$ cat src/rtl/fifo_sync_n2w_pkg.sv
// Shared helpers for the narrow-to-wide FIFO: lane ratio/width derivation and lane ordering.
// Optional flush support in fifo_sync_n2w is enabled with FIFO_N2W_FLUSH_EN.
package fifo_sync_n2w_pkg;

   // Narrow beat k occupies the k-th lane counted from the LSB.
   localparam bit LANE_ORDER_LE = 1'b1;

   function automatic int clog2(input int value);
      int result;
      result = 0;
      for (int i = 0; i < 31; i++) begin
         if ((1 << i) < value) begin
            result = i + 1;
         end
      end
      return result;
   endfunction

   function automatic int lane_ratio(input int out_w, input int in_w);
      return out_w / in_w;
   endfunction

   function automatic int lane_lsb(input int lane, input int in_w, input int ratio);
      if (LANE_ORDER_LE) begin
         return lane * in_w;
      end
      return (ratio - 1 - lane) * in_w;
   endfunction

endpackage

$ cat src/rtl/fifo_n2w_packer.sv
// Lane counter and packing register: collects narrow beats and pulses commit with the
// assembled wide word on the edge that completes (or flushes) it.
module fifo_n2w_packer
   import fifo_sync_n2w_pkg::*;
#(
   parameter int IN_W  = 8,
   parameter int OUT_W = 32,
   localparam int RATIO  = lane_ratio(OUT_W, IN_W),
   localparam int LANE_W = clog2(RATIO)
) (
   input  logic              clk,
   input  logic              rstn,
   input  logic              beat,
   input  logic [IN_W-1:0]   data,
   input  logic              flush,
   output logic              commit,
   output logic [OUT_W-1:0]  word,
   output logic [LANE_W-1:0] lane_num
);

   localparam logic [LANE_W-1:0] LANE_LAST = LANE_W'(RATIO - 1);

   logic [OUT_W-1:0] packer;

   // Word as it would look after this cycle's beat; unfilled lanes are still zero.
   always_comb begin
      word = packer;
      if (beat) begin
         word[lane_lsb(int'(lane_num), IN_W, RATIO) +: IN_W] = data;
      end
   end

   // A flush with nothing packed and no beat this cycle has nothing to commit.
   always_comb begin
      commit = (beat && (lane_num == LANE_LAST)) ||
               (flush && ((lane_num != '0) || beat));
   end

   always_ff @(posedge clk or negedge rstn) begin
      if (!rstn) begin
         packer   <= '0;
         lane_num <= '0;
      end else if (commit) begin
         packer   <= '0;
         lane_num <= '0;
      end else if (beat) begin
         packer   <= word;
         lane_num <= lane_num + 1'b1;
      end
   end

endmodule

$ cat src/rtl/fifo_sync_n2w.sv
// Synchronous narrow-in / wide-out FIFO with show-ahead read port.
// Defining FIFO_N2W_FLUSH_EN adds a flush input that commits a partially packed word.
module fifo_sync_n2w
   import fifo_sync_n2w_pkg::*;
#(
   parameter int ADDR_WIDTH     = 2,
   parameter int DATA_IN_WIDTH  = 8,
   parameter int DATA_OUT_WIDTH = 32,
   localparam int RATIO  = lane_ratio(DATA_OUT_WIDTH, DATA_IN_WIDTH),
   localparam int LANE_W = clog2(RATIO),
   localparam int DEPTH  = 2 ** ADDR_WIDTH
) (
   input  logic                      clk,
   input  logic                      rstn,
   input  logic                      wr_req,
   input  logic [DATA_IN_WIDTH-1:0]  data,
   output logic                      wr_full,
   input  logic                      rd_req,
   output logic [DATA_OUT_WIDTH-1:0] q,
   output logic                      rd_empty,
   output logic [ADDR_WIDTH:0]       fifo_num,
   output logic [LANE_W-1:0]         lane_num
`ifdef FIFO_N2W_FLUSH_EN
   ,
   input  logic                      flush
`endif
);

   logic [DATA_OUT_WIDTH-1:0] mem [DEPTH];
   logic [ADDR_WIDTH-1:0]     wr_addr;
   logic [ADDR_WIDTH-1:0]     rd_addr;
   logic                      wr_accept;
   logic                      rd_accept;
   logic                      flush_go;
   logic                      commit;
   logic [DATA_OUT_WIDTH-1:0] word;

   assign rd_empty  = (fifo_num == '0);
   assign wr_full   = (fifo_num == (ADDR_WIDTH + 1)'(DEPTH));
   assign wr_accept = wr_req && !wr_full;
   assign rd_accept = rd_req && !rd_empty;
   assign q         = mem[rd_addr];

   // Flush is held off while full so a commit can never overrun storage.
`ifdef FIFO_N2W_FLUSH_EN
   assign flush_go = flush && !wr_full;
`else
   assign flush_go = 1'b0;
`endif

   fifo_n2w_packer #(
      .IN_W  (DATA_IN_WIDTH),
      .OUT_W (DATA_OUT_WIDTH)
   ) u_packer (
      .clk      (clk),
      .rstn     (rstn),
      .beat     (wr_accept),
      .data     (data),
      .flush    (flush_go),
      .commit   (commit),
      .word     (word),
      .lane_num (lane_num)
   );

   always_ff @(posedge clk or negedge rstn) begin
      if (!rstn) begin
         for (int i = 0; i < DEPTH; i++) begin
            mem[i] <= '0;
         end
      end else if (commit) begin
         mem[wr_addr] <= word;
      end
   end

   always_ff @(posedge clk or negedge rstn) begin
      if (!rstn) begin
         wr_addr  <= '0;
         rd_addr  <= '0;
         fifo_num <= '0;
      end else begin
         if (commit) begin
            wr_addr <= wr_addr + 1'b1;
         end
         if (rd_accept) begin
            rd_addr <= rd_addr + 1'b1;
         end
         case ({commit, rd_accept})
            2'b10:   fifo_num <= fifo_num + 1'b1;
            2'b01:   fifo_num <= fifo_num - 1'b1;
            default: fifo_num <= fifo_num;
         endcase
      end
   end

endmodule

$ cat config.mk
export PLATFORM = ihp-sg13g2
export DESIGN_NAME = fifo_sync_n2w
export DESIGN_NICKNAME = d
export VERILOG_FILES = /design/src/rtl/fifo_sync_n2w_pkg.sv /design/src/rtl/fifo_n2w_packer.sv /design/src/rtl/fifo_sync_n2w.sv
export SDC_FILE = /design/constraint.sdc
export NUM_CORES = 1
export LEC_CHECK = 0
export BUFFER_PORTS_ARGS = -buffer_cell sg13g2_buf_4
export CELL_PAD_IN_SITES_DETAIL_PLACEMENT = 1
export CELL_PAD_IN_SITES_GLOBAL_PLACEMENT = 1
export CORE_ASPECT_RATIO = 0.7
export CORE_MARGIN = 25
export CORE_UTILIZATION = 30
export CTS_CLUSTER_DIAMETER = 120
export DETAILED_ROUTE_END_ITERATION = 8
export PLACE_DENSITY = 0.53
export SLEW_MARGIN = 20
export SYNTH_ARGS = -nofsm -noshare
export SYNTH_HDL_FRONTEND = slang
export SYNTH_SLANG_ARGS = --single-unit
export TNS_END_PERCENT = 20
$ cat constraint.sdc
create_clock -name clk -period 1.4 [get_ports clk]
set_input_delay 0.28 -clock clk [delete_from_list [all_inputs] [get_ports clk]]
set_output_delay 0.28 -clock clk [all_outputs]
set_load 0.03 [all_outputs]
# Yosys cells after proc, flatten, opt, wreduce, memory -nomap -nowiden
# Index checks and enable logic that the tools add are counted.
# word_totals
latchBits	0
mem_count	0
ram_bits	0
register_bits	169
input_bits	12
mem_bits_ro	0
out_inout_bits	39
# classes
mul	0
add_sub_neg	6
eq_ne	4
n_lt_le_gt_ge	3
n_shift	2
div	0
reduce_logical	9
muxes	13
n_bitwise	2
# op_table
operator	count
two-way mux 32 bit	6
bitwise mux 128 bit	1
binary-select mux 32 bit (select 2 bit)	1
demux 32 bit (select 2 bit)	1
negator 5 -> 33 bit	1
variable shift 8 x 33 -> 32 bit, first input constant	1
variable part select 8 x 33 -> 32 bit	1
bitwise mux 32 bit	1
adder 2 x 1 -> 2 bit, second input constant	3
>= comparator 3 bit, second input constant	2
inverter 2 -> 3 bit	2
one-hot mux 3 bit (2 select lines)	1
== test 2 bit, second input constant	2
logical AND 1 bit	4
two-way mux 2 bit	2
nonzero test 2 bit	2
adder 3 x 1 -> 3 bit, second input constant	1
== test 3 bit, second input constant	1
logical NOT 3 bit	1
less-than comparator 3 x 1 -> 1 bit, second input constant	1
subtractor 3 x 1 -> 3 bit, second input constant	1
== test 2 x 1 -> 1 bit, second input constant	1
logical NOT 1 bit	2

# Depth between registers and ports, before layout
# Gate-level depths: netlist (run 1).
# depth
word_depth	6
mapped_depth	9
mapped_depth_nobuf	5

# By module
# From an unflattened synthesis (run 1), not the netlist that was laid out.
# unflattened
hier_cells	574
hier_area_um2	14618.3
# modules_own_cells
module	area_each_um2	n_inst	seq_area_each_um2	cells_per_inst
fifo_sync_n2w	10931.8	1	6613.5	357
fifo_n2w_packer	3686.5	1	1665.6	217

# Worst setup path after synthesis (run 1)
# No wires, ideal clock.
# synth_timing
path_kind	flip-flop to flip-flop
startpoint	register fifo_num[2]
endpoint	register fifo_num[0]
t_required_ps	1274
setup_time_ps	126
arrival_time_ps	1164
period_less_slack_ps	1291
setup_slack_ps	109
stages_incl_launch_ff	6
n_path_buf	1
cell_sequence	dfrbpq_1 buf_1 nor3_1 nand2b_1 mux2_1 xnor2_1
# synth_rtl
item	line_no	rtl
from (decl)	fifo_sync_n2w.sv:21	output logic [ADDR_WIDTH:0] fifo_num,
from (signal assigned)	fifo_sync_n2w.sv:88	2'b10: fifo_num <= fifo_num + 1'b1;
from (signal assigned)	fifo_sync_n2w.sv:89	2'b01: fifo_num <= fifo_num - 1'b1;
from (signal assigned)	fifo_sync_n2w.sv:90	default: fifo_num <= fifo_num;
logical NOT 3 bit (*)	fifo_sync_n2w.sv:38	assign rd_empty = (fifo_num == '0);
via rd_empty	fifo_sync_n2w.sv:20	output logic rd_empty,
logical NOT 1 bit (*)	fifo_sync_n2w.sv:41	assign rd_accept = rd_req && !rd_empty;
logical AND 1 bit (*)	fifo_sync_n2w.sv:41	
== test 2 x 1 -> 1 bit or == test 2 bit (tied branches)	fifo_sync_n2w.sv:87	case ({commit, rd_accept})
one-hot mux 3 bit (2 select lines) or nonzero test 2 bit (tied branches)	n/a	
# The timed path passes the listed nets; every way through them passes the cells marked *.
# A chain may end at the register's enable or synchronous reset.

# Worst setup path in the final report (run 1)
# layout_timing
startpoint	register rd_addr[0]
endpoint	output q[1]
# layout_via
elab_chain_len	4
# layout_lines
item	line_no	rtl
from (decl)	fifo_sync_n2w.sv:31	logic [ADDR_WIDTH-1:0] rd_addr;
from (signal assigned)	fifo_sync_n2w.sv:85	rd_addr <= rd_addr + 1'b1;
inverter 2 -> 3 bit (not written as such)	fifo_sync_n2w.sv:42	assign q = mem[rd_addr];
binary-select mux 32 bit (select 2 bit)	fifo_sync_n2w.sv:42	
two-way mux 32 bit (not written as such) (2 in series)	fifo_sync_n2w.sv:42	
to (decl)	fifo_sync_n2w.sv:19	output logic [DATA_OUT_WIDTH-1:0] q,
# No other way between the ends. The select of a mux whose other input is x is not followed.

==> results.toml, run 1 <==
[status]
status = "complete, but fails checks"
violations = "fanout limit, setup timing"

[pwr]
switchingPower_mw = 5.63
peakVddDrop_mv = 11.4
power_density_nw_per_um2 = 1300
p_comb_share_pct = 30.6
power_mw = 21.2
p_clk_share_pct = 23.3
p_int_mw = 15.6
sw_frac_of_total_pct = 26.5
p_seq_share_pct = 46.1
p_leak_nw = 1780

[critical_path]
cp_cell_sequence = "buf_8 -> buf_16 -> mux4_1 -> buf_8"
end_kind = "output port"
critPathKind = "reg -> out"
r2r_end = "mem[51]"
endpoint = "q[1]"
cp.arrival_ps = 1140
crit_family = "buffers and inverters"
crit_fanout = 5
reg2reg_slack_ps = 100
cp_num_cells = 4
crit_buf_inv = 3
slowest_stage = "mux4_1"
crit_required_ps = 1120
crit_top_cell = "buf_8"
r2r_cells = 7
cp_slowest_stage_delay_ps = 260
critPathLaunch = "rd_addr[0]"
r2r_start = "u_packer.lane_num[1]"
critPathLaunchType = "flip-flop"

[floorplan]
fp.coreArea_sq_um = 43900
row_count = 46
tap_cells = 0
die_area_sq_um = 68800
start_util_pct = 30.6
die_w_um = 303
ios = 51
fp.dieH_um = 227

[job]
cap_viol_max_count = 0

[placement]
preCtsSetupSlack_ps = -107
portBuffers = 50
dpl.hpwl_um = 22600
place_congestion = 0.479
dpl.cell_count = 771

[global_routing]
antenna_found_initial = 0
grt_max_degree = 17
overflow = 0
grt_pass1_vias = 6032
grt_pass1_wl_um = 45300
grt_usage_pct = 5.73

[cts]
htreeDepth = 5
cts_tree = "done"
clock_tree.buffer_depth = 3
clock_latency_ps = 370
clock_tree.root_cell = "buf_8"
clk_pin_slew_ps = 30
cts_buffers = 49
clock-sinks = 161
cts_hold_buf = 0

[layout]
mostFrequentLayoutCells = "dfrbpq_1 (158), nand2_1 (108), o21ai_1 (107), buf_1 (70), buf_4 (65)"
syn2layout_area_growth_pct = 21.8
final_common_cell = "dfrbpq_1"
fillers = 2886
final_layout_size_suffix_gt1_share_pct = 21.1
diodes = 0
final_cells = 825
nNetsFinal = 838

[drt]
vias = 5460
drtIter0Drc = 148
drc = 0
routed_via_density = 6.62
routed_wl_um = 29700
antenna_left = 0
first_pass_iters = 4
wl_per_cell_um = 36.0

[worst_hold_path]
hold_class = "in -> reg"
holdCritStartpoint = "data[1]"

[sta]
hold_violations = 0
clock_skew_ps = 4.19
grt_setup_unrepaired = "true"
whs_ps = 136
slew_headroom_pct = 81.7
drv_slew = 0
worstMarginPinSlew_ps = 459
min_period_ps = 1420
layout_worst_path_cycle_share_pct = 101
timing.fmax_ghz = 0.705
finalSetupViolations = 3
setup_slack_ps = -17.9
drv_fanout = 1

[synthesis]
ys_seq_area_share_pct = 58.7
synthCells = 653
syn_area_per_cell_sq_um = 20.6
synth.cell_area_sq_um = 13400
yosysWarnings = 1
synth_nets = 665
ys_ff_latch = 161
synth_cell_type_count = 30
repair_timing:
item,4_1_cts,5_1_grt
endpoints found under the setup margin,36,52
pin swaps,1,3
resized for setup,17,14
setup buffers,1,3
gates cloned,0,0
sequential cells by signal, summed over array words and instances, names as in the netlist:
signal / cells
fifo_num: 3
u_packer.lane_num: 2
wr_addr: 2
mem: 128
rd_addr: 2
u_packer.packer: 24
final cells by class:
class / count / area, sq um / area share [%]
clock buffers: 49 / 1500 / 9.18
clock inverters: 1 / 5.44 / 0.0332
inverters: 19 / 103 / 0.632
multi-input cells: 420 / 4790 / 29.2
flip-flops and latches: 161 / 7890 / 48.2
repair buffers: 175 / 2080 / 12.7
synth_stat cells (all sizes together):
cell / count / area share, %
a221oi: 1 / 0.11
xnor2: 6 / 0.65
nand2b: 2 / 0.13
mux2: 9 / 1.2
a22oi: 16 / 1.3
nor2: 34 / 1.9
inv: 19 / 0.77
nand3: 3 / 0.20
nand2: 109 / 5.9
a21o: 10 / 0.94
buf: 53 / 5.0
nor4: 8 / 0.65
a21oi: 55 / 4.2
or2: 1 / 0.067
nor3: 3 / 0.26
nand3b: 4 / 0.38
dfrbpq: 161 / 59
nor2b: 9 / 0.61
mux4: 32 / 9.1
and2: 9 / 0.61
and4: 1 / 0.11
or3: 1 / 0.094
o21ai: 107 / 7.2
cell families (layout without fill, tap and decap cells):
kind of cell	after synthesis	count (layout)	share of synthesized area [%]
xor+xnor	6	6	0.648
simple gates	184	184	10.9
buf+inv	72	244	5.78
mux	41	41	10.3
flops	161	161	58.7
compound gates	189	189	13.7
worst min path at each step:
stage	cells past startpoint	endpoint	slack (ps)
floorplan	2	mem[64]	260
global placement	2	mem[95]	270
detailed placement	2	mem[84]	280
CTS	3	rd_addr[0]	110
global route	2	mem[121]	110
finish	2	mem[121]	140
metal layers:
layer   part of all wire (%)  track usage [%]  wire length (um)  vias to the layer above
Metal4                  0.30                0                89                        0
Metal2                    50             12.5             14700                     2642
Metal3                    50             10.6             14900                       16
Metal1                     -                -                 -                     2802
Metal5                     0                0                 0                        -
power groups by stage:
| stage | clock, mW | combinational, mW | sequential (mW) |
|---|---|---|---|
| finish | 4.94 | 6.50 | 9.77 |
| global route | 5.21 | 7.11 | 9.92 |
| CTS | 5.00 | 6.58 | 9.78 |
| detailed placement | 0 | 6.34 | 9.82 |
| global placement | 0 | 6.18 | 9.76 |
| floorplan | 0 | 4.08 | 9.57 |
per-stage QoR:
| step | cell area [sq um] | setup TNS, ps | utilization, % |
|---|---|---|---|
| floorplan | 13400 | 0 | - |
| global placement | 14600 | 0 | 33.3 |
| detailed placement | 14600 | -380 | 33.3 |
| CTS | 16300 | -983 | 37.1 |
| global route | 16400 | -1950 | 37.3 |
| finish | 16400 | -39.5 | 37.3 |
Note: power is estimated with default switching activity, not from simulation.
==> run 2: changes to the inputs <==
--- a/config.mk
+++ b/config.mk
@@ -18,4 +18,4 @@
 export SYNTH_ARGS = -nofsm -noshare
 export SYNTH_HDL_FRONTEND = slang
 export SYNTH_SLANG_ARGS = --single-unit
-export TNS_END_PERCENT = 20
+export TNS_END_PERCENT = 5
==> results.toml, run 2 (same netlist as run 1, synthesis figures left out) <==
[job]
cap_viol_max_count = 0

[layout]
nNetsFinal = 834
mostFrequentLayoutCells = "dfrbpq_1 (157), nand2_1 (108), o21ai_1 (107), buf_1 (69), buf_4 (64)"
syn2layout_area_growth_pct = 21.4
diodes = 0
final_layout_size_suffix_gt1_share_pct = 21.0
largest_register_ffs = 128
final_cells = 821
final_common_cell = "dfrbpq_1"
top_regs = "mem x128, u_packer.packer x24, fifo_num x3"
regMostFlops = "mem"
final_cell_area_sq_um = 16300

[pwr]
sw_frac_of_total_pct = 26.5
power_density_nw_per_um2 = 1300
p_seq_share_pct = 46.2
p_comb_share_pct = 30.4
power_mw = 21.2
p_leak_nw = 1790
peakVddDrop_mv = 11.4
p_clk_share_pct = 23.4
switchingPower_mw = 5.62
p_int_mw = 15.5

[sta]
finalSetupViolations = 3
drv_fanout = 1
whs_ps = 136
min_period_ps = 1420
setup_slack_ps = -22.9
worstMarginPinSlew_ps = 459
slew_headroom_pct = 81.7
drv_slew = 0
layout_worst_path_cycle_share_pct = 102
timing.fmax_ghz = 0.703
grt_setup_unrepaired = "true"
clock_skew_ps = 4.19
hold_violations = 0

[placement]
dpl.cell_count = 771
dpl.hpwl_um = 22600
place_congestion = 0.479
postPlaceCellArea_sq_um = 14600
portBuffers = 50
preCtsSetupSlack_ps = -107

[floorplan]
fp.dieH_um = 227
row_count = 46
start_util_pct = 30.6
die_w_um = 303
tap_cells = 0
fp.coreArea_sq_um = 43900
ios = 51
die_area_sq_um = 68800

[cts]
clock_tree.buffer_depth = 3
clk_pin_slew_ps = 30
postCtsSetupBuffers = 0
clock_latency_ps = 370
htreeDepth = 5
cts_tree = "done"
clock-sinks = 161
clock_tree.root_cell = "buf_8"
cts_buffers = 49

[drt]
first_pass_iters = 4
antenna_left = 0
vias = 5462
wl_per_cell_um = 36.1
routed_via_density = 6.65
drc = 0
drtIter0Drc = 159
routed_wl_um = 29700

[critical_path]
critPathLaunchType = "flip-flop"
crit_fanout = 5
crit_required_ps = 1120
cp.arrival_ps = 1140
crit_top_cell = "buf_8"
cp_cell_sequence = "buf_8 -> buf_8 -> mux4_1 -> buf_4"
end_kind = "output port"
critPathLaunch = "rd_addr[0]"
critPathKind = "reg -> out"
slowest_stage = "mux4_1"
r2r_start = "u_packer.lane_num[1]"
cp_slowest_stage_delay_ps = 260

[global_routing]
grt_usage_pct = 5.73
grt_max_degree = 17
antenna_found_initial = 0
overflow = 0
grt_pass1_wl_um = 45300
grt_pass1_vias = 6028

[worst_hold_path]
holdCritStartpoint = "rd_req"
hold_class = "in -> reg"

[status]
status = "complete, but fails checks"
violations = "fanout limit, setup timing"
-- run 2: changes by cell type in the layout (fill, tap and decap cells not counted), sizes merged --
cell	before	now
buf	224	220
-- run 2: layer usage --
layer	up-vias	track usage, %	routed length (um)
Metal3	27	10.6	14900
Metal5	-	0	0
Metal1	2794	-	-
Metal2	2641	12.5	14600
Metal4	0	0	147
-- run 2: stage by stage --
stage / util, % / setup TNS, ps
2_1_floorplan: - / 0
3_3_place_gp: 33.3 / 0
3_5_place_dp: 33.3 / -380
4_1_cts: 37.1 / -1050
5_1_grt: 37.2 / -1940
6_report: 37.2 / -45.9
-- run 2: final timing paths --
kind / to / slack [ps] / cells after the start
worst max-delay path: q[1] / -20 / 4
worst min-delay path: rd_addr[1] / 140 / 3
worst max register to register: mem[25] / 110 / 7
worst min register to register: mem[60] / 280 / 2
max in group asynchronous: mem[74] / 660 / 4
min in group asynchronous: mem[86] / 240 / 2
-- run 2: power groups by stage --
| stage | clock (mW) | combinational, mW | sequential [mW] |
|---|---|---|---|
| 6_report | 4.95 | 6.44 | 9.78 |
| 5_1_grt | 5.21 | 7.05 | 9.92 |
| 3_3_place_gp | 0 | 6.18 | 9.76 |
| 2_1_floorplan | 0 | 4.08 | 9.57 |
| 4_1_cts | 5.00 | 6.54 | 9.78 |
| 3_5_place_dp | 0 | 6.34 | 9.82 |
-- run 2: layout make-up --
| class | count | area [sq um] |
|---|---|---|
| fillers | 2892 | 27600 |
| clock buffers | 49 | 1500 |
| inverters | 19 | 103 |
| clock inverters | 1 | 5.44 |
| flip-flops and latches | 161 | 7890 |
| repair buffers | 171 | 2020 |
| multi-input cells | 420 | 4790 |
-- run 2: repair_timing --
action                     CTS  global route
setup endpoints to repair   36            52
gates resized for setup     15            12
pin swaps                    1             3
hold buffers                 0             0
-- run 2: worst max-delay path: cells and delay by family (launching register included) --
| family | cells | cell delay [ps] |
|---|---|---|
| multiplexers | 1 | 260 |
| buffers and inverters | 3 | 310 |
| flip-flops | 1 | 200 |
==> run 3: changes to the inputs <==
--- a/config.mk
+++ b/config.mk
@@ -13,7 +13,7 @@
 export CORE_UTILIZATION = 30
 export CTS_CLUSTER_DIAMETER = 120
 export DETAILED_ROUTE_END_ITERATION = 8
-export PLACE_DENSITY = 0.53
+export PLACE_DENSITY_LB_ADDON = 0.1
 export SLEW_MARGIN = 20
 export SYNTH_ARGS = -nofsm -noshare
 export SYNTH_HDL_FRONTEND = slang
==> results.toml, run 3 (same netlist as run 1, synthesis figures left out) <==
[critical_path]
end_kind = "output port"
critPathKind = "reg -> out"
r2r_cells = 6
crit_required_ps = 1120
critPathLaunchType = "flip-flop"
cp.arrival_ps = 1120
r2r_start = "u_packer.lane_num[0]"
critPathLaunch = "rd_addr[0]"
r2r_end = "mem[88]"
crit_fanout = 5
reg2reg_slack_ps = 100

[floorplan]
fp.dieH_um = 227
die_w_um = 303
fp.coreArea_sq_um = 43900
tap_cells = 0
start_util_pct = 30.6
die_area_sq_um = 68800
row_count = 46
ios = 51

[drt]
drtIter0Drc = 210
routed_via_density = 6.59
drc = 0
vias = 5454
first_pass_iters = 4
metal4_length_um = 148
drt-metal2-wl_um = 15300
antenna_left = 0
wl_per_cell_um = 35.9
routed_wl_um = 29700
dr.max_layer_used = "Metal4"
routed-wl-metal3_um = 14200

[worst_hold_path]
holdCritStartpoint = "data[7]"
hold_class = "in -> reg"
min_to = "u_packer.packer[23]"
min_path_cells = 3

[global_routing]
grt_pass1_wl_um = 44800
overflow = 0
grt_pass1_vias = 6010
grt_usage_pct = 5.71
grt_max_degree = 17
antenna_found_initial = 0

[sta]
whs_ps = 127
clock_skew_ps = 9.57
drv_fanout = 1
setup_tns_ps = 0
setup_slack_ps = 4.61
drv_slew = 0
min_period_ps = 1400
slew_headroom_pct = 87.3
layout_worst_path_cycle_share_pct = 99.7
hold_violations = 0
worstMarginPinSlew_ps = 319
grt_setup_unrepaired = "true"
timing.fmax_ghz = 0.717
finalSetupViolations = 0

[cts]
clk_pin_slew_ps = 30
clock_tree.buffer_depth = 3
clock_tree.root_cell = "buf_8"
cts_hold_buf = 0
htreeDepth = 5
cts_tree = "done"
cts_buffers = 49
clock_latency_ps = 370
clock-sinks = 161

[placement]
portBuffers = 50
preCtsSetupSlack_ps = -37.0
dpl.cell_count = 777
dpl.hpwl_um = 22500
place_congestion = 0.463

[status]
violations = "fanout limit"
status = "complete, but fails checks"

[layout]
diodes = 0
final_common_cell = "dfrbpq_1"
nNetsFinal = 841
fillers = 2896
final_cells = 828
regMostFlops = "mem"
syn2layout_area_growth_pct = 22.5
largest_register_ffs = 128
mostFrequentLayoutCells = "dfrbpq_1 (157), nand2_1 (108), o21ai_1 (107), buf_1 (74), buf_4 (66)"
top_regs = "mem x128, u_packer.packer x24, fifo_num x3"
final_layout_size_suffix_gt1_share_pct = 20.9

[pwr]
power_mw = 21.2
power_density_nw_per_um2 = 1290
p_leak_nw = 1780
peakVddDrop_mv = 11.4

[job]
cap_viol_max_count = 0
==> run 3: cell count changes in the layout (fill, tap and decap cells not counted) <==
cell,before,now
buf_16,18,19
buf_1,69,74
or3_1,1,0
and2_1,8,9
or3_2,0,1
buf_8,45,48
or2_1,0,1
buf_4,64,66
buf_2,24,20
or2_2,1,0
and2_2,1,0
==> run 3: timing repair <==
item,CTS,global route
setup endpoints to repair,33,77
resized for setup,22,9
pin swaps,0,2
setup buffers,0,1
==> run 3: report_power, final <==
group,switching (mW),internal [mW],total [mW]
clock network,1.55,3.39,4.94
registers,0.744,9.03,9.77
logic,3.28,3.22,6.49
==> run 3: metal layers <==
metal / track usage [%] / vias up
Metal3: 9.78 / 16
Metal1: - / 2800
Metal4: 0 / 0
Metal5: 0 / -
Metal2: 13.4 / 2638
==> run 3: final cells by class <==
cell class | count | area (sq um) | area share (%)
timing repair buffer | 178 | 2170 | 13.2
clock inverter | 1 | 5.44 | 0.0331
sequential | 161 | 7890 | 48.0
clock buffer | 49 | 1500 | 9.14
multi-input combinational | 420 | 4790 | 29.1
inverter | 19 | 103 | 0.628
==> run 3: through the flow <==
stage	util, %	instance area, sq um
6_report	37.5	16500
2_1_floorplan	-	13400
4_1_cts	37.4	16400
3_5_place_dp	33.6	14700
3_3_place_gp	33.6	14700
5_1_grt	37.5	16500
==> run 3: critical path: stages (launching register included) <==
cell and delay [ps]:
dfrbpq_2 200, buf_8 100, buf_8 80, mux4_1 250, buf_4 110
==> run 3: worst max-delay path by stage <==
stage | to | slack, ps
floorplan | fifo_num[0] | 110
detailed placement | mem[88] | -40
finish | q[29] | 5
global route | q[27] | -90
global placement | mem[74] | 7
CTS | q[22] | -70
